File: config.mk
export PLATFORM = asap7
export DESIGN_NAME = result_argmax_buffer
export DESIGN_NICKNAME = d
export VERILOG_FILES = /design/src/rtl/result_argmax_buffer.sv
export SDC_FILE = /design/constraint.sdc
export NUM_CORES = 1
export LEC_CHECK = 0
export BUFFER_PORTS_ARGS = -buffer_cell BUFx3_ASAP7_75t_R
export CAP_MARGIN = 20
export CORE_ASPECT_RATIO = 0.5
export CORE_MARGIN = 1.2
export CORE_UTILIZATION = 52
export CORNER = TC
export DETAILED_ROUTE_END_ITERATION = 16
export PLACE_DENSITY = 0.76
export SLEW_MARGIN = 5
export SYNTH_ARGS = -nofsm -noshare
export SYNTH_HDL_FRONTEND = slang
export SYNTH_SLANG_ARGS = --single-unit
File: constraint.sdc
# times in ps, capacitances in fF
create_clock -name clk -period 680 [get_ports clk]
set_input_delay 136 -clock clk [delete_from_list [all_inputs] [get_ports clk]]
set_output_delay 136 -clock clk [all_outputs]
set_load 1 [all_outputs]
File: src/rtl/result_argmax_buffer.sv
// Result FIFO with a sequential argmax engine that resolves one class per cycle for the head entry.
// Optional `RESULT_DROP_CNT_EN adds a saturating drop_cnt output counting writes refused while full.
module result_argmax_buffer #(
  parameter int NUM_CLASS = 5,
  parameter int DATA_W    = 32,
  parameter int DEPTH     = 4,
  localparam int IDX_W    = (NUM_CLASS > 1) ? $clog2(NUM_CLASS) : 1,
  localparam int CNT_W    = $clog2(DEPTH + 1)
) (
  input  logic                        clk,
  input  logic                        rst,
  input  logic                        wr_valid,
  input  logic [NUM_CLASS*DATA_W-1:0] wr_data,
  output logic                        wr_ready,
  input  logic                        rd_req,
  output logic                        rd_valid,
  output logic [IDX_W-1:0]            rd_index,
  output logic [DATA_W-1:0]           rd_max,
  output logic [CNT_W-1:0]            count,
  output logic                        busy
`ifdef RESULT_DROP_CNT_EN
  ,
  output logic [15:0]                 drop_cnt
`endif
);

  localparam int PTR_W = $clog2(DEPTH);
  localparam int VEC_W = NUM_CLASS * DATA_W;

  typedef enum logic [1:0] {IDLE, SCAN, DONE} state_e;

  logic [VEC_W-1:0]         mem_q [DEPTH];
  logic [PTR_W-1:0]         wr_ptr_q, wr_ptr_d;
  logic [PTR_W-1:0]         rd_ptr_q, rd_ptr_d;
  logic [CNT_W-1:0]         count_q, count_d;
  state_e                   state_q, state_d;
  logic [IDX_W-1:0]         scan_ptr_q, scan_ptr_d;
  logic [IDX_W-1:0]         idx_q, idx_d;
  logic signed [DATA_W-1:0] max_q, max_d;
  logic                     push, pop;
  logic [VEC_W-1:0]         head;
  logic signed [DATA_W-1:0] cand;

  function automatic logic signed [DATA_W-1:0] score_at(input logic [VEC_W-1:0] vec,
                                                        input logic [IDX_W-1:0] k);
    return $signed(vec[int'(k)*DATA_W +: DATA_W]);
  endfunction

  assign wr_ready = (count_q != CNT_W'(DEPTH));
  assign push     = wr_valid && wr_ready;
  assign pop      = (state_q == DONE) && rd_req;
  assign head     = mem_q[rd_ptr_q];
  assign cand     = score_at(head, scan_ptr_q);

  always_comb begin
    wr_ptr_d   = push ? wr_ptr_q + 1'b1 : wr_ptr_q;
    rd_ptr_d   = pop  ? rd_ptr_q + 1'b1 : rd_ptr_q;
    count_d    = count_q;
    state_d    = state_q;
    scan_ptr_d = scan_ptr_q;
    idx_d      = idx_q;
    max_d      = max_q;
    case ({push, pop})
      2'b10:   count_d = count_q + 1'b1;
      2'b01:   count_d = count_q - 1'b1;
      default: count_d = count_q;
    endcase
    case (state_q)
      IDLE: begin
        if (count_q != '0) begin
          max_d = score_at(head, '0);
          idx_d = '0;
          if (NUM_CLASS == 1) begin
            state_d = DONE;
          end else begin
            scan_ptr_d = IDX_W'(1);
            state_d    = SCAN;
          end
        end
      end
      SCAN: begin
        // strict compare keeps the lowest index on ties
        if (cand > max_q) begin
          max_d = cand;
          idx_d = scan_ptr_q;
        end
        if (scan_ptr_q == IDX_W'(NUM_CLASS - 1)) begin
          state_d = DONE;
        end else begin
          scan_ptr_d = scan_ptr_q + 1'b1;
        end
      end
      DONE: begin
        if (rd_req) state_d = IDLE;
      end
      default: state_d = IDLE;
    endcase
  end

  // Payload storage carries no reset; only occupied slots are ever read.
  always_ff @(posedge clk) begin
    if (push) mem_q[wr_ptr_q] <= wr_data;
  end

  always_ff @(posedge clk or posedge rst) begin
    if (rst) begin
      wr_ptr_q   <= '0;
      rd_ptr_q   <= '0;
      count_q    <= '0;
      state_q    <= IDLE;
      scan_ptr_q <= '0;
      idx_q      <= '0;
      max_q      <= '0;
    end else begin
      wr_ptr_q   <= wr_ptr_d;
      rd_ptr_q   <= rd_ptr_d;
      count_q    <= count_d;
      state_q    <= state_d;
      scan_ptr_q <= scan_ptr_d;
      idx_q      <= idx_d;
      max_q      <= max_d;
    end
  end

  assign rd_valid = (state_q == DONE);
  assign rd_index = rd_valid ? idx_q : '0;
  assign rd_max   = rd_valid ? max_q : '0;
  assign count    = count_q;
  assign busy     = (state_q == SCAN);

`ifdef RESULT_DROP_CNT_EN
  logic [15:0] drop_cnt_q, drop_cnt_d;

  always_comb begin
    drop_cnt_d = drop_cnt_q;
    if (wr_valid && !wr_ready && (drop_cnt_q != 16'hFFFF)) drop_cnt_d = drop_cnt_q + 16'd1;
  end

  always_ff @(posedge clk or posedge rst) begin
    if (rst) drop_cnt_q <= '0;
    else     drop_cnt_q <= drop_cnt_d;
  end

  assign drop_cnt = drop_cnt_q;
`endif

endmodule

File: asap7_excerpts/config.mk
# From asap7/config.mk (excerpt)
# A value set with ?= is a default, which the design's own settings replace.
export DONT_USE_CELLS          = *x1p*_ASAP7* *xp*_ASAP7*
export DONT_USE_CELLS          += SDF* ICG*
export IO_PLACER_H             ?= M4
export IO_PLACER_V             ?= M5
export MIN_ROUTING_LAYER       ?= M2
export MIN_CLK_ROUTING_LAYER   ?= M4
export MAX_ROUTING_LAYER       ?= M7
File: asap7_excerpts/tech.lef
# From asap7/lef/asap7_tech_1x_201209.lef (excerpt)
LAYER M1
  TYPE ROUTING ;
  DIRECTION VERTICAL ;
  PITCH 0.036 ;
  WIDTH 0.018 ;
END M1
LAYER M2
  TYPE ROUTING ;
  DIRECTION HORIZONTAL ;
  WIDTH 0.018 ;
  PITCH 0.045 0.036 ;
END M2
LAYER M3
  TYPE ROUTING ;
  DIRECTION VERTICAL ;
  PITCH 0.036 ;
  WIDTH 0.018 ;
END M3
LAYER M4
  TYPE ROUTING ;
  DIRECTION HORIZONTAL ;
  PITCH 0.048 ;
  WIDTH 0.024 ;
END M4
LAYER M5
  TYPE ROUTING ;
  DIRECTION VERTICAL ;
  PITCH 0.048 ;
  WIDTH 0.024 ;
END M5
LAYER M6
  TYPE ROUTING ;
  DIRECTION HORIZONTAL ;
  PITCH 0.064 ;
  WIDTH 0.032 ;
END M6
LAYER M7
  TYPE ROUTING ;
  DIRECTION VERTICAL ;
  PITCH 0.064 ;
  WIDTH 0.032 ;
  TYPE ROUTING ;
  DIRECTION VERTICAL ;
END M7
# From asap7/lef/asap7sc7p5t_28_R_1x_220121a.lef (excerpt)
SITE asap7sc7p5t
  CLASS CORE ;
  SIZE 0.054 BY 0.270 ;
END asap7sc7p5t
File: asap7_excerpts/setRC.tcl
# From asap7/setRC.tcl (excerpt)
# Resistance in kohm and capacitance in fF, per um of wire. Final timing uses extracted values instead.
set_layer_rc -layer M2 -resistance 4.62311E-02 -capacitance 1.84542E-01
set_layer_rc -layer M3 -resistance 3.63251E-02 -capacitance 1.53955E-01
set_layer_rc -layer M4 -resistance 2.03083E-02 -capacitance 1.89434E-01
set_layer_rc -layer M5 -resistance 1.93005E-02 -capacitance 1.71593E-01
set_layer_rc -layer M6 -resistance 1.18619E-02 -capacitance 1.76146E-01
set_layer_rc -layer M7 -resistance 1.25311E-02 -capacitance 1.47030E-01
set_wire_rc -signal -resistance 3.23151E-02 -capacitance 1.73323E-01
set_wire_rc -clock -resistance 5.13971E-02 -capacitance 1.44549E-01
File: asap7_excerpts/cells.lib
/* Excerpt of the cell library that the flow read, with its values unchanged. It holds, for a
   selection of cell families, the type with the most instances after synthesis (run 1). Some cells
   of the worst setup path after layout (run 1) are included. Some of that path's arcs have their
   delay table, in full. Units and nominal conditions, the same in each file, are given once. Other
   cells, attributes and tables are omitted. */
/* asap7/lib/NLDM/asap7sc7p5t_AO_RVT_TT_nldm_211120.lib.gz */
library (asap7sc7p5t_AO_RVT_TT_nldm_211120) {
  delay_model : table_lookup;
  capacitive_load_unit (1,ff);
  leakage_power_unit : "1pW";
  time_unit : "1ps";
  voltage_unit : "1V";
  nom_temperature : 25;
  nom_voltage : 0.7;
  operating_conditions (PVT_0P7V_25C) {
    process : 1;
    temperature : 25;
    voltage : 0.7;
  }
  cell (AO21x1_ASAP7_75t_R) {
    area : 0.08748;
    leakage_power () {
      value : 121.333;
    }
    pin (Y) {
      direction : output;
      function : "(A1 * A2) + (B)";
      max_capacitance : 46.08;
    }
    pin (A1) {
      direction : input;
      capacitance : 0.556025;
    }
    pin (A2) {
      direction : input;
      capacitance : 0.57002;
    }
    pin (B) {
      direction : input;
      capacitance : 0.570737;
    }
  }
}
/* asap7/lib/NLDM/asap7sc7p5t_INVBUF_RVT_TT_nldm_220122.lib.gz */
library (asap7sc7p5t_INVBUF_RVT_TT_nldm_211120) {
  lu_table_template (delay_template_7x7_x1) {
    variable_1 : input_net_transition;
    variable_2 : total_output_net_capacitance;
  }
  cell (BUFx10_ASAP7_75t_R) {
    area : 0.20412;
    pin (Y) {
      direction : output;
      function : "A";
      max_capacitance : 368.64;
      timing () {
        related_pin : "A";
        timing_sense : positive_unate;
        timing_type : combinational;
        cell_fall (delay_template_7x7_x1) {
          index_1 ("5, 10, 20, 40, 80, 160, 320");
          index_2 ("5.76, 11.52, 23.04, 46.08, 92.16, 184.32, 368.64");
          values ( \
            "21.6777, 24.6511, 29.5356, 38.0035, 53.8344, 84.8502, 146.617", \
            "23.5471, 26.4885, 31.3623, 39.8417, 55.6574, 86.6947, 148.462", \
            "27.1776, 30.1376, 35.0221, 43.5095, 59.3371, 90.3602, 152.135", \
            "34.1834, 37.1681, 42.0433, 50.4936, 66.3514, 97.2964, 159.043", \
            "44.8089, 48.0645, 53.2207, 61.8474, 77.7196, 108.656, 170.195", \
            "59.4761, 63.0703, 68.6556, 77.7016, 93.6286, 124.613, 186.242", \
            "79.2877, 83.3689, 89.6327, 99.3516, 115.726, 146.59, 208.137" \
          );
        }
      }
    }
    pin (A) {
      direction : input;
      capacitance : 1.20694;
    }
  }
  cell (INVx1_ASAP7_75t_R) {
    area : 0.04374;
    leakage_power () {
      value : 51.1588;
    }
    pin (Y) {
      direction : output;
      function : "!A";
      max_capacitance : 46.08;
    }
    pin (A) {
      direction : input;
      capacitance : 0.619928;
    }
  }
}
/* asap7/lib/NLDM/asap7sc7p5t_SEQ_RVT_TT_nldm_220123.lib */
library (asap7sc7p5t_SEQ_RVT_TT_nldm_220123) {
  cell (DFFHQNx1_ASAP7_75t_R) {
    area : 0.2916;
    leakage_power () {
      value : 229.737;
    }
    pin (QN) {
      direction : output;
      function : "IQN";
      max_capacitance : 46.08;
    }
    pin (CLK) {
      direction : input;
      capacitance : 0.474736;
    }
    pin (D) {
      direction : input;
      capacitance : 0.558822;
    }
    ff (IQN,IQNN) {
      clocked_on : "CLK";
      next_state : "!D";
    }
  }
}
/* asap7/lib/NLDM/asap7sc7p5t_SIMPLE_RVT_TT_nldm_211120.lib.gz */
library (asap7sc7p5t_SIMPLE_RVT_TT_nldm_211120) {
  lu_table_template (delay_template_7x7_x1) {
    variable_1 : input_net_transition;
    variable_2 : total_output_net_capacitance;
  }
  cell (NAND2x1_ASAP7_75t_R) {
    area : 0.08748;
    leakage_power () {
      value : 91.2355;
    }
    pin (Y) {
      direction : output;
      function : "(!A) + (!B)";
      max_capacitance : 46.08;
    }
    pin (A) {
      direction : input;
      capacitance : 0.990183;
    }
    pin (B) {
      direction : input;
      capacitance : 0.990331;
    }
  }
  cell (NAND2x2_ASAP7_75t_R) {
    area : 0.1458;
    pin (Y) {
      direction : output;
      function : "(!A) + (!B)";
      max_capacitance : 92.16;
      timing () {
        related_pin : "B";
        timing_sense : negative_unate;
        timing_type : combinational;
        cell_rise (delay_template_7x7_x1) {
          index_1 ("5, 10, 20, 40, 80, 160, 320");
          index_2 ("1.44, 2.88, 5.76, 11.52, 23.04, 46.08, 92.16");
          values ( \
            "8.55846, 11.6375, 17.5814, 29.141, 52.0179, 97.6616, 188.907", \
            "10.295, 13.3457, 19.2224, 30.8196, 53.7091, 99.3381, 190.594", \
            "13.4508, 16.9193, 22.8014, 34.3481, 57.3793, 103.087, 194.19", \
            "17.9853, 22.6464, 30.0821, 42.0118, 64.8345, 110.384, 201.503", \
            "24.4276, 30.8978, 40.9095, 56.0028, 79.8764, 125.16, 216.191", \
            "33.6499, 42.5444, 56.2274, 77.4247, 108.551, 155.981, 247.081", \
            "47.8284, 59.1631, 78.1231, 107.036, 149.713, 212.42, 307.624" \
          );
        }
      }
    }
    pin (A) {
      direction : input;
      capacitance : 1.92205;
    }
    pin (B) {
      direction : input;
      capacitance : 2.03952;
    }
  }
  cell (NOR2x1_ASAP7_75t_R) {
    area : 0.08748;
    leakage_power () {
      value : 82.0628;
    }
    pin (Y) {
      direction : output;
      function : "(!A * !B)";
      max_capacitance : 46.08;
    }
    pin (A) {
      direction : input;
      capacitance : 1.00136;
    }
    pin (B) {
      direction : input;
      capacitance : 1.01718;
    }
  }
  cell (OR5x1_ASAP7_75t_R) {
    area : 0.11664;
    pin (Y) {
      direction : output;
      function : "(A) + (B) + (C) + (D) + (E)";
      max_capacitance : 46.08;
      timing () {
        related_pin : "C";
        timing_sense : positive_unate;
        timing_type : combinational;
        cell_fall (delay_template_7x7_x1) {
          index_1 ("5, 10, 20, 40, 80, 160, 320");
          index_2 ("0.72, 1.44, 2.88, 5.76, 11.52, 23.04, 46.08");
          values ( \
            "43.0348, 47.5751, 54.8242, 66.6973, 87.219, 125.387, 200.241", \
            "44.1317, 48.6544, 55.9246, 67.7961, 88.3239, 126.508, 201.35", \
            "46.1618, 50.6988, 57.9767, 69.8347, 90.3825, 128.526, 203.373", \
            "50.0224, 54.5835, 61.8386, 73.7033, 94.2386, 132.428, 207.255", \
            "56.4011, 61.1034, 68.5777, 80.5696, 101.269, 139.418, 214.275", \
            "65.8652, 70.776, 78.4537, 90.8087, 111.851, 150.493, 225.353", \
            "80.3674, 85.7189, 93.9004, 106.673, 128.13, 166.921, 242.318" \
          );
        }
      }
    }
    pin (A) {
      direction : input;
      capacitance : 0.516661;
    }
    pin (B) {
      direction : input;
      capacitance : 0.469667;
    }
    pin (C) {
      direction : input;
      capacitance : 0.468006;
    }
    pin (D) {
      direction : input;
      capacitance : 0.468636;
    }
    pin (E) {
      direction : input;
      capacitance : 0.505944;
    }
  }
}
Use of the excerpt's cells after synthesis (run 1)
{ "synth_cells_by_type": {"columns": ["cell", "n", "total_area_um2"], "rows": [
  ["AO21x1", 836, 73.133],
  ["NOR2x1", 644, 56.337],
  ["DFFHQNx1", 640, 186.624],
  ["NAND2x1", 278, 24.319],
  ["INVx1", 263, 11.504],
  ["OR5x1", 11, 1.283],
  ["NAND2x2", 2, 0.292],
  ["other types (39)", 1095, 124.134],
  ["total", 3769, 477.626]
]} }

Cell delays on the worst setup path of the routed design (run 1)
Extracted parasitics: loads include the wires, and delays are computed at the effective capacitance, not at the whole load.
{ "layout_launch": {"path_type": "reg2reg", "launch_clk_at_ps": 82.3} }
{ "layout_path_arcs": {"columns": ["cell", "pins", "edge_in_out", "input_wire_delay_ps", "in_slew_ps", "load_cap_fF", "arc_delay_ps"], "rows": [
  ["DFFASRHQNx1", "CLK -> QN", "rise -> rise", 0.0, 16.3, 6.23, 84.3],
  ["INVx2", "A -> Y", "rise -> fall", 1.8, 69.3, 5.20, 28.0],
  ["BUFx10", "A -> Y", "fall -> fall", 1.2, 35.2, 41.82, 34.9],
  ["OA211x2", "C -> Y", "fall -> fall", 37.2, 121.5, 1.40, 75.6],
  ["OA21x2", "A1 -> Y", "fall -> fall", 0.1, 18.1, 2.73, 30.0],
  ["OR5x1", "C -> Y", "fall -> fall", 0.6, 16.2, 5.39, 66.4],
  ["AO21x1", "A1 -> Y", "fall -> fall", 2.3, 51.7, 0.94, 33.0],
  ["AOI211x1", "A1 -> Y", "fall -> rise", 0.1, 12.2, 1.16, 17.6],
  ["AND4x1", "D -> Y", "rise -> rise", 0.2, 24.8, 3.11, 44.6],
  ["AND3x1", "A -> Y", "rise -> rise", 0.3, 35.7, 3.35, 42.0],
  ["AO31x2", "A1 -> Y", "rise -> rise", 0.4, 36.2, 2.94, 32.6],
  ["NAND2x2", "B -> Y", "rise -> fall", 0.3, 20.0, 16.93, 32.1],
  ["NAND2x2", "B -> Y", "fall -> rise", 1.8, 67.2, 1.34, 21.9],
  ["BUFx3", "A -> Y", "rise -> rise", 0.1, 23.0, 16.68, 40.1],
  ["AO22x2", "A2 -> Y", "rise -> rise", 4.1, 58.4, 0.95, 35.4]
]} }
{ "layout_capture": {"arrival_time_ps": 751.5, "t_required_ps": 744.2, "setup_slack_ps": -7.3} }

==> results.yml, run 1 <==
floorplan:
  dieHeight_um: 23.8
  start_util_pct: 53.0
  core_area_um2: 901
  fp-row-count: 78
  pin_count: 205
  floorplan.die_area_mm2: 0.00108
  floorplan.die.width_um: 45.3
flow_run:
  max-cap-violations: 0
clock_tree:
  cts_hold_buffers: 0
  cts-buffers-inserted: 34
  worstSkewPairLatency_ps: 88
  clock_path_buffers: 3
  path_clk_slew_ps: 18
  tritoncts_clock_tree: "done"
  htree_levels: 2
  tritoncts_num_sinks: 687
  cts.root.buffer_cell: "BUFx16f"
detailed_routing:
  m2Wirelength_um: 4220
  post_drt_via_cell_ratio: 8.31
  route.vias.total: 33900
  m4_wirelength_um: 1750
  postRouteWirelength_um: 11800
  detail_route.iter0.violations: 955
  wl_m3_um: 5440
  ant_nets: 0
  drc: 0
  avgRoutedWirePerCell_um: 2.90
  drt_pre_antenna_iters: 4
synth:
  synth_seq_area_share_pct: 42.8
  synth-async-reset-ratio_pct: 6.84
  synth.largest_area_cell: "DFFHQNx1"
  ys_ff_latch: 687
  postSynthCellCount: 3769
  netlist_top_cells_area: "DFFHQNx1 39%, AO21x1 15%, NOR2x1 12%"
  synth_cell_type_count: 46
  syn_avg_cell_area_um2: 0.127
  synthesis.area_um2: 478
  yosys_most_used_dff: "DFFHQNx1"
  ys.warnings.count: 1
  post-synth-top-area-fraction_pct: 39.1
grt:
  global_route_wire_length_before_repair_um: 17300
  grt_start_max_net_pins: 123
  global_route.overflow_total: 0
  gr-usage-all-layers_pct: 12.8
  vias_in_the_first_global_route: 29600
critical_path:
  arrival_ps: 752
  crit_path_max_fanout: 57
  worstPathRequired_ps: 744
  end_kind: "register"
  worstPathCellList: "INVx2 > BUFx10 > OA211x2 > OA21x2 > OR5x1 > AO21x1 > AOI211x1 > AND4x1 > AND3x1 > AO31x2 > NAND2x2 > NAND2x2 > BUFx3 > AO22x2"
  critical-path-max-stage-delay_ps: 84
  crit_slowest_cell: "DFFASRHQNx1"
  setup.worst_path.class: "register to register"
  r2r_cells: 14
  crit_top_cell: "NAND2x2"
  start_kind: "register"
power_and_ir_drop:
  p_per_area_mw_per_mm2: 15100
  cellLeakagePower_nw: 426
  combinational_power_share_pct: 50.0
  irDropWorstVdd_mv: 5.22
  power.share.switching_pct: 37.0
  switching_power_w: 0.00287
  internal_power_w: 0.00489
  relative_contribution_of_sequential_cells_to_total_power_pct: 36.1
  power.share.clock_pct: 13.9
sta:
  slew_headroom_pct: 14.7
  final.setup.worst_slack_ps: -7.34
  maxClockFrequency_mhz: 1450
  tightestPinTransition_ps: 273
  fin_worst_skew_ps: 11.4
  setup_viol_count_final: 12
  grt_setup_unrepaired: "no"
  period_share_pct: 101
  hold_viol_final: 0
  period_needed_ps: 687
  whs_ps: 61.6
  final_max_slew_viols: 0
placed_design:
  numPortBuffers: 204
  dp_cells: 4018
  place_ws_ps: 38.8
  placed_area_um2: 492
  gp_congestion: 0.637
  dp_hpwl_um: 8470
layout:
  drive_above_1_share_pct: 22.1
  insertedDiodeCount: 0
  synthToLayoutAreaGrowth_pct: 7.38
  fin_area_um2: 513
  final_nets: 4024
  filler_cell_count: 4405
  final_cell_count_no_fill: 4081
status:
  status: "finished, violations left"
  failed_checks: "negative setup slack"
worst_hold_path:
  holdPathStages: 1
  hold_class: "register to register"
[placed cells by master (no fill, tap or decap), drive strengths merged, types with 17 or more instances in the layout]
| master | count |
|---|---|
| DFFHQN | 640 |
| INV | 272 |
| NAND2 | 280 |
| AO22 | 23 |
| DFFASRHQN | 47 |
| AO21 | 837 |
| AND2 | 156 |
| TIEHI | 47 |
| OAI21 | 23 |
| AO221 | 21 |
| XNOR2 | 22 |
| NOR2 | 644 |
| OA211 | 187 |
| AND3 | 51 |
| BUF | 354 |
| OR4 | 17 |
| OA21 | 65 |
| OR3 | 21 |
| AO32 | 36 |
| OR2 | 21 |
| AOI21 | 36 |
[through the flow]
step | setup TNS, ps | utilization, % | total power (W)
floorplan | 0 | - | 0.00611
global placement | 0 | 54.6 | 0.00660
detailed placement | 0 | 54.6 | 0.00665
CTS | 0 | 56.9 | 0.00770
global route | 0 | 56.9 | 0.00797
finish | -50.8 | 56.9 | 0.00776
[area by class of cell]
type                       count  area, µm²  area share, %
timing repair buffer         300       29.3           5.71
tie                           47       2.06          0.401
clock buffer                  54       19.7           3.84
clock inverter                 7      0.627          0.122
tap                          196       5.72           1.11
sequential                   687        204           39.9
multi-input combinational   2525        239           46.7
inverter                     265       11.7           2.28
[state kept, by name, indices dropped and copies added, names as in the netlist]
register	cells
mem_q	640
max_q	32
count	3
idx_q	3
scan_ptr_q	3
rd_ptr_q	2
state_q	2
wr_ptr_q	2
[cells in the mapped netlist (20+ instances only)]
master	instances
AO21x1	836
NOR2x1	644
DFFHQNx1	640
NAND2x1	278
INVx1	263
BUFx2	252
OA211x2	187
AND2x2	156
OA21x2	65
AND3x1	51
DFFASRHQNx1	47
AO32x1	36
AOI21x1	36
BUFx3	31
OAI21x1	23
XNOR2x2	22
AO221x1	21
OR2x2	21
OR3x1	21
AO22x1	20
[cells by family after synthesis]
group                    Yosys count  synth area share [%]
AND/OR/NAND/NOR                 1216                  22.6
flip-flops                       687                  42.8
other                              1               0.00916
AO/OA/AOI/OAI                   1277                  26.5
XOR/XNOR                          28                 0.940
buffers and inverters            556                  7.08
adder cells (fa/ha/maj)            4                 0.110
[what timing repair did]
item,4_1_cts,5_1_grt
endpoints found under the setup margin,0,18
gates resized for setup,0,3
setup buffers,0,2
[critical path: cells and delay by family (launching register included)]
kind,cells,cell delay [ps]
buf+inv,3,103
compound gates,6,224
simple gates,5,207
flops,1,84
[routing by layer]
layer	global-route usage, %	vias to the layer above	part of all wire (%)
M7	0	-	0
M6	0	0	0
M5	2.86	4	3.6
M4	5.43	324	15
M3	24.9	2444	46
M2	29.7	18400	36
M1	-	12800	-
[final timing paths]
kind / from / endpoint / slack, ps
worst max-delay path: rd_ptr_q[0] / max_q[6] / -7
worst min-delay path: max_q[18] / max_q[18] / 62
worst max register to register: rd_ptr_q[0] / max_q[6] / -7
worst min register to register: max_q[18] / max_q[18] / 62
max in group asynchronous: rst / scan_ptr_q[0] / 530
min in group asynchronous: rst / wr_ptr_q[1] / 85
[power by group through the flow]
stage / combinational [W] / clock, W / sequential [W]
2_1_floorplan: 0.00332 / 0 / 0.00279
3_3_place_gp: 0.00376 / 0 / 0.00284
3_5_place_dp: 0.00380 / 0 / 0.00285
4_1_cts: 0.00382 / 0.00108 / 0.00281
5_1_grt: 0.00402 / 0.00111 / 0.00283
6_report: 0.00388 / 0.00108 / 0.00281
No activity file was read; power rests on OpenSTA's default activity.
==> run 2: changes to the inputs <==
GPL_TIMING_DRIVEN = 0   (was unset)
==> results.yml, run 2 (synthesized netlist as in run 1, its figures left out) <==
detailed_routing:
  drc: 0
  post_drt_via_cell_ratio: 9.18
  drt_pre_antenna_iters: 6
  ant_nets: 0
  detail_route.iter0.violations: 1096
  postRouteWirelength_um: 17500
  avgRoutedWirePerCell_um: 4.09
  m2Wirelength_um: 5170
  wl_m3_um: 7470
  m4_wirelength_um: 3840
  route.vias.total: 39300
power_and_ir_drop:
  p_per_area_mw_per_mm2: 15700
  irDropWorstVdd_mv: 5.12
  post-layout-total-power_w: 0.00823
  cellLeakagePower_nw: 435
placed_design:
  numPortBuffers: 204
  gp_congestion: 0.752
  dp_cells: 4216
  dp_hpwl_um: 12600
critical_path:
  arrival_ps: 765
  start_kind: "register"
  setup.worst_path.class: "register to register"
  crit_path_max_fanout: 10
  worstPathRequired_ps: 743
  end_kind: "register"
sta:
  period_needed_ps: 702
  final_max_slew_viols: 0
  tightestPinTransition_ps: 128
  whs_ps: 61.7
  fin_worst_skew_ps: 12.1
  period_share_pct: 103
  setup_viol_count_final: 31
  hold_viol_final: 0
  slew_headroom_pct: 60.0
  maxClockFrequency_mhz: 1420
  grt_setup_unrepaired: "no"
  final.setup.worst_slack_ps: -21.9
floorplan:
  pin_count: 205
  floorplan.die_area_mm2: 0.00108
  start_util_pct: 53.0
  core_area_um2: 901
  floorplan.die.width_um: 45.3
  fp-row-count: 78
  dieHeight_um: 23.8
grt:
  vias_in_the_first_global_route: 33000
  grtUsagem3_pct: 34.4
  grtUsagem2_pct: 38.7
  global_route_wire_length_before_repair_um: 23300
  gr-usage-all-layers_pct: 18.7
  global_route.overflow_total: 0
  grt_busiest_layer: "M2"
  use_m4_pct: 13.3
  grt_start_max_net_pins: 29
clock_tree:
  cts-buffers-inserted: 35
  htree_levels: 2
  cts.root.buffer_cell: "BUFx16f"
  clock_path_buffers: 3
  tritoncts_clock_tree: "done"
  number_of_buffers_inserted_by_post_cts_setup_repair: 0
  worstSkewPairLatency_ps: 88
  tritoncts_num_sinks: 687
  path_clk_slew_ps: 19
  cts_hold_buffers: 0
layout:
  final_cell_count_no_fill: 4276
  finish.utilization_pct: 58.1
  drive_above_1_share_pct: 25.8
  final_cell_mix: "836 x AO21x1, 644 x NOR2x1, 640 x DFFHQNx1"
  largest_register_ff_count: 640
  insertedDiodeCount: 0
  synthToLayoutAreaGrowth_pct: 9.56
  final_common_cell: "AO21x1"
  filler_cell_count: 4639
  top_register: "mem_q"
  largest_registers: "mem_q: 640 flops, max_q: 32 flops"
  final_nets: 4221
status:
  status: "finished, violations left"
  failed_checks: "negative setup slack"
flow_run:
  max-cap-violations: 0
worst_hold_path:
  hold_class: "register to register"
-- run 2: cell types whose count changed in the layout (fill, tap and decap cells not counted), sizes merged --
cell     before  now
CKINVDC       0    2
BUF         354  547
-- run 2: layout make-up --
type,count,area (µm²),share of cell area [%]
plain buffers,291,22.2,4.24
clock buffers,51,18.3,3.50
clock inverters,9,1.40,0.267
inverters,265,11.6,2.23
multi-input cells,2525,239,45.7
flip-flops and latches,687,204,39.1
well taps,196,5.72,1.09
tie cells,47,2.06,0.393
repair buffers,205,18.2,3.47
-- run 2: through the flow --
step / area (µm²) / worst slack, ps / TNS (ps)
after CTS: 523 / 19.0 / 0
after global placement: 503 / 27.0 / 0
after global routing: 523 / 0.200 / 0
after floorplan: 480 / 147 / 0
after detailed placement: 504 / 25.9 / 0
final: 523 / -21.9 / -365
-- run 2: critical path, cell delays in order (launching register included) --
cell         delay, ps
DFFASRHQNx1         86
BUFx2               52
BUFx2               53
BUFx2               59
AO21x1              50
AO22x1              40
OA22x2              35
XNOR2x2             32
AND4x1              37
AND4x1              38
AO221x1             36
AO21x2              41
BUFx2               46
AO21x1              25
OA21x2              21
-- run 2: per-layer routing --
| metal | vias to the layer above | share of wire, % |
|---|---|---|
| M4 | 664 | 22 |
| M2 | 20900 | 30 |
| M1 | 13200 | - |
| M5 | 67 | 4.7 |
| M3 | 4449 | 43 |
| M6 | 10 | 0.89 |
| M7 | - | 0.15 |
-- run 2: what timing repair did --
item                                    CTS  global route
endpoints found under the setup margin    0             1
hold endpoints to repair                  0             0
gates resized for setup                   0             1
-- run 2: where the power goes --
part	leakage, nW	internal (W)	switching (W)
registers	155	0.00233	0.000472
clock network	30.7	0.000611	0.000444
logic	249	0.00195	0.00243
total	435	0.00489	0.00334
-- run 2: path summary, 6_finish.rpt --
kind | from | to | slack (ps) | cells after the start
max | rd_ptr_q[0] | max_q[24] | -22 | 14
min | max_q[18] | max_q[18] | 62 | 1
max reg2reg | rd_ptr_q[0] | max_q[24] | -22 | 14
min reg2reg | max_q[18] | max_q[18] | 62 | 1
max in group asynchronous | rst | rd_ptr_q[1] | 516 | 3
min in group asynchronous | rst | count[1] | 66 | 2
==> run 3: changes to the inputs <==
CORE_UTILIZATION = 40   (was 52)
PLACE_DENSITY = 0.62   (was 0.76)
REMOVE_ABC_BUFFERS = 1   (was unset)
==> results.yml, run 3 (synthesized netlist as in run 1, its figures left out) <==
critical_path:
  worstReg2RegStart: "rd_ptr_q[1]"
  worstPathRequired_ps: 743
  start_kind: "register"
  regToRegSetupSlack_ps: -28
  setup.worst_path.class: "register to register"
  worstPathCellList: "BUFx6f > BUFx10 > INVx13 > BUFx24 > AO21x1 > OAI22x1 > OR4x1 > OA33x2 > XOR2x2 > AND4x2 > AND4x1 > AO221x1 > AO21x2 > BUFx6f > BUFx3 > AO21x1 > OA21x2"
  end_kind: "register"
  crit_path_max_fanout: 46
  crit_slowest_cell: "DFFASRHQNx1"
  r2r_cells: 17
  critical-path-max-stage-delay_ps: 70
  r2r_end: "max_q[29]"
  arrival_ps: 771
sta:
  hold_viol_final: 0
  maxClockFrequency_mhz: 1410
  final.setup.worst_slack_ps: -28.3
  tightestPinTransition_ps: 276
  final_max_slew_viols: 0
  setup_total_negative_slack_ps: -825
  setup_viol_count_final: 35
  fin_worst_skew_ps: 10.4
  slew_headroom_pct: 13.8
  period_share_pct: 104
  period_needed_ps: 708
  whs_ps: 60.3
grt:
  grt_busiest_layer: "M2"
  global_route.overflow_total: 0
  grtUsagem2_pct: 23.2
  global_route_wire_length_before_repair_um: 17500
  grtUsagem3_pct: 19.9
  vias_in_the_first_global_route: 30500
  gr-usage-all-layers_pct: 10.0
  grt_start_max_net_pins: 73
  use_m4_pct: 2.12
placed_design:
  placed_area_um2: 512
  gp_congestion: 0.548
  dp_hpwl_um: 8230
  numPortBuffers: 204
floorplan:
  start_util_pct: 40.7
  floorplan.die_area_mm2: 0.00138
  dieHeight_um: 26.8
  fp-row-count: 89
  pin_count: 205
  core_area_mm2: 0.00117
  floorplan.die.width_um: 51.3
detailed_routing:
  route.vias.total: 33700
  drc: 0
  postRouteWirelength_um: 11900
  ant_nets: 0
  post_drt_via_cell_ratio: 7.98
  avgRoutedWirePerCell_um: 2.81
  drt_pre_antenna_iters: 5
  detail_route.iter0.violations: 750
layout:
  top_register: "mem_q"
  largest_registers: "mem_q: 640 flops, max_q: 32 flops"
  synthToLayoutAreaGrowth_pct: 12.9
  finish.utilization_pct: 46.0
  fin_area_um2: 539
  final_common_cell: "AO21x1"
  final_nets: 4145
  insertedDiodeCount: 0
  final_cell_mix: "834 x AO21x1, 644 x NOR2x1, 640 x DFFHQNx1"
  largest_register_ff_count: 640
  drive_above_1_share_pct: 24.9
power_and_ir_drop:
  p_per_area_mw_per_mm2: 15100
  post-layout-total-power_w: 0.00813
  cellLeakagePower_nw: 478
  irDropWorstVdd_mv: 5.05
clock_tree:
  path_clk_slew_ps: 19
  htree_levels: 2
  tritoncts_num_sinks: 687
  clock_path_buffers: 3
  cts-buffers-inserted: 36
  cts.root.buffer_cell: "BUFx16f"
  cts_hold_buffers: 0
  tritoncts_clock_tree: "done"
  worstSkewPairLatency_ps: 87
status:
  failed_checks: "negative setup slack"
  status: "finished, violations left"
worst_hold_path:
  hold_class: "register to register"
  holdPathStages: 1
  worst_case_hold_path_end_point: "idx_q[1]"
  hp-start: "idx_q[1]"
flow_run:
  max-cap-violations: 0
-- run 3: what timing repair did --
item / 4_1_cts / 5_1_grt
endpoints found under the setup margin: 44 / 35
resized for setup: 36 / 17
pin swaps: 13 / 15
hold endpoints to repair: 0 / 0
setup buffers: 34 / 11
gates cloned: 8 / 2
-- run 3: final cells by class --
cell class                      count  area (µm²)
Clock inverter                      7       0.656
Tap cell                          223        6.50
Tie cell                           47        2.06
Sequential cell                   687         204
Clock buffer                       56        19.7
Fill cell                        5540         634
Timing Repair Buffer              415        53.2
Multi-Input combinational cell   2529         241
Inverter                          265        12.1
-- run 3: layer usage --
metal,vias up,wire length [µm]
M1,13000,-
M2,18700,4630
M3,1717,5570
M4,351,987
M5,2,693
M6,0,0
M7,-,0
-- run 3: how the worst max path moves through the flow --
stage          cells past startpoint        start  slack [ps]   endpoint
2_1_floorplan                     11  rd_ptr_q[1]       -2914  max_q[10]
3_3_place_gp                      11  rd_ptr_q[1]       -4320   max_q[2]
3_5_place_dp                      22  rd_ptr_q[1]        -229   max_q[1]
4_1_cts                           21  rd_ptr_q[1]         0.6  max_q[21]
5_1_grt                           17  rd_ptr_q[1]         -28  max_q[24]
6_report                          17  rd_ptr_q[1]         -28  max_q[29]
-- run 3: per-stage QoR --
step	std cells	setup WS, ps
2_1_floorplan	3524	-2914
3_3_place_gp	3951	-4320
3_5_place_dp	4120	-229
4_1_cts	4221	0.646
5_1_grt	4229	-28.3
6_report	4229	-28.3
-- run 3: power by group --
part / switching, W / internal (W) / total [W]
Combinational: 0.00203 / 0.00221 / 0.00425
Sequential: 0.000465 / 0.00233 / 0.00280
Clock: 0.000430 / 0.000651 / 0.00108
Total: 0.00293 / 0.00520 / 0.00813
-- run 3: critical path, delay by kind of cell (launching register included) --
family	cells	cell delay (ps)
buffers and inverters	6	136
xor gates and xnor gates	1	38
and+or+nand+nor	3	126
DFF	1	70
AOI/OAI and AO/OA	7	219
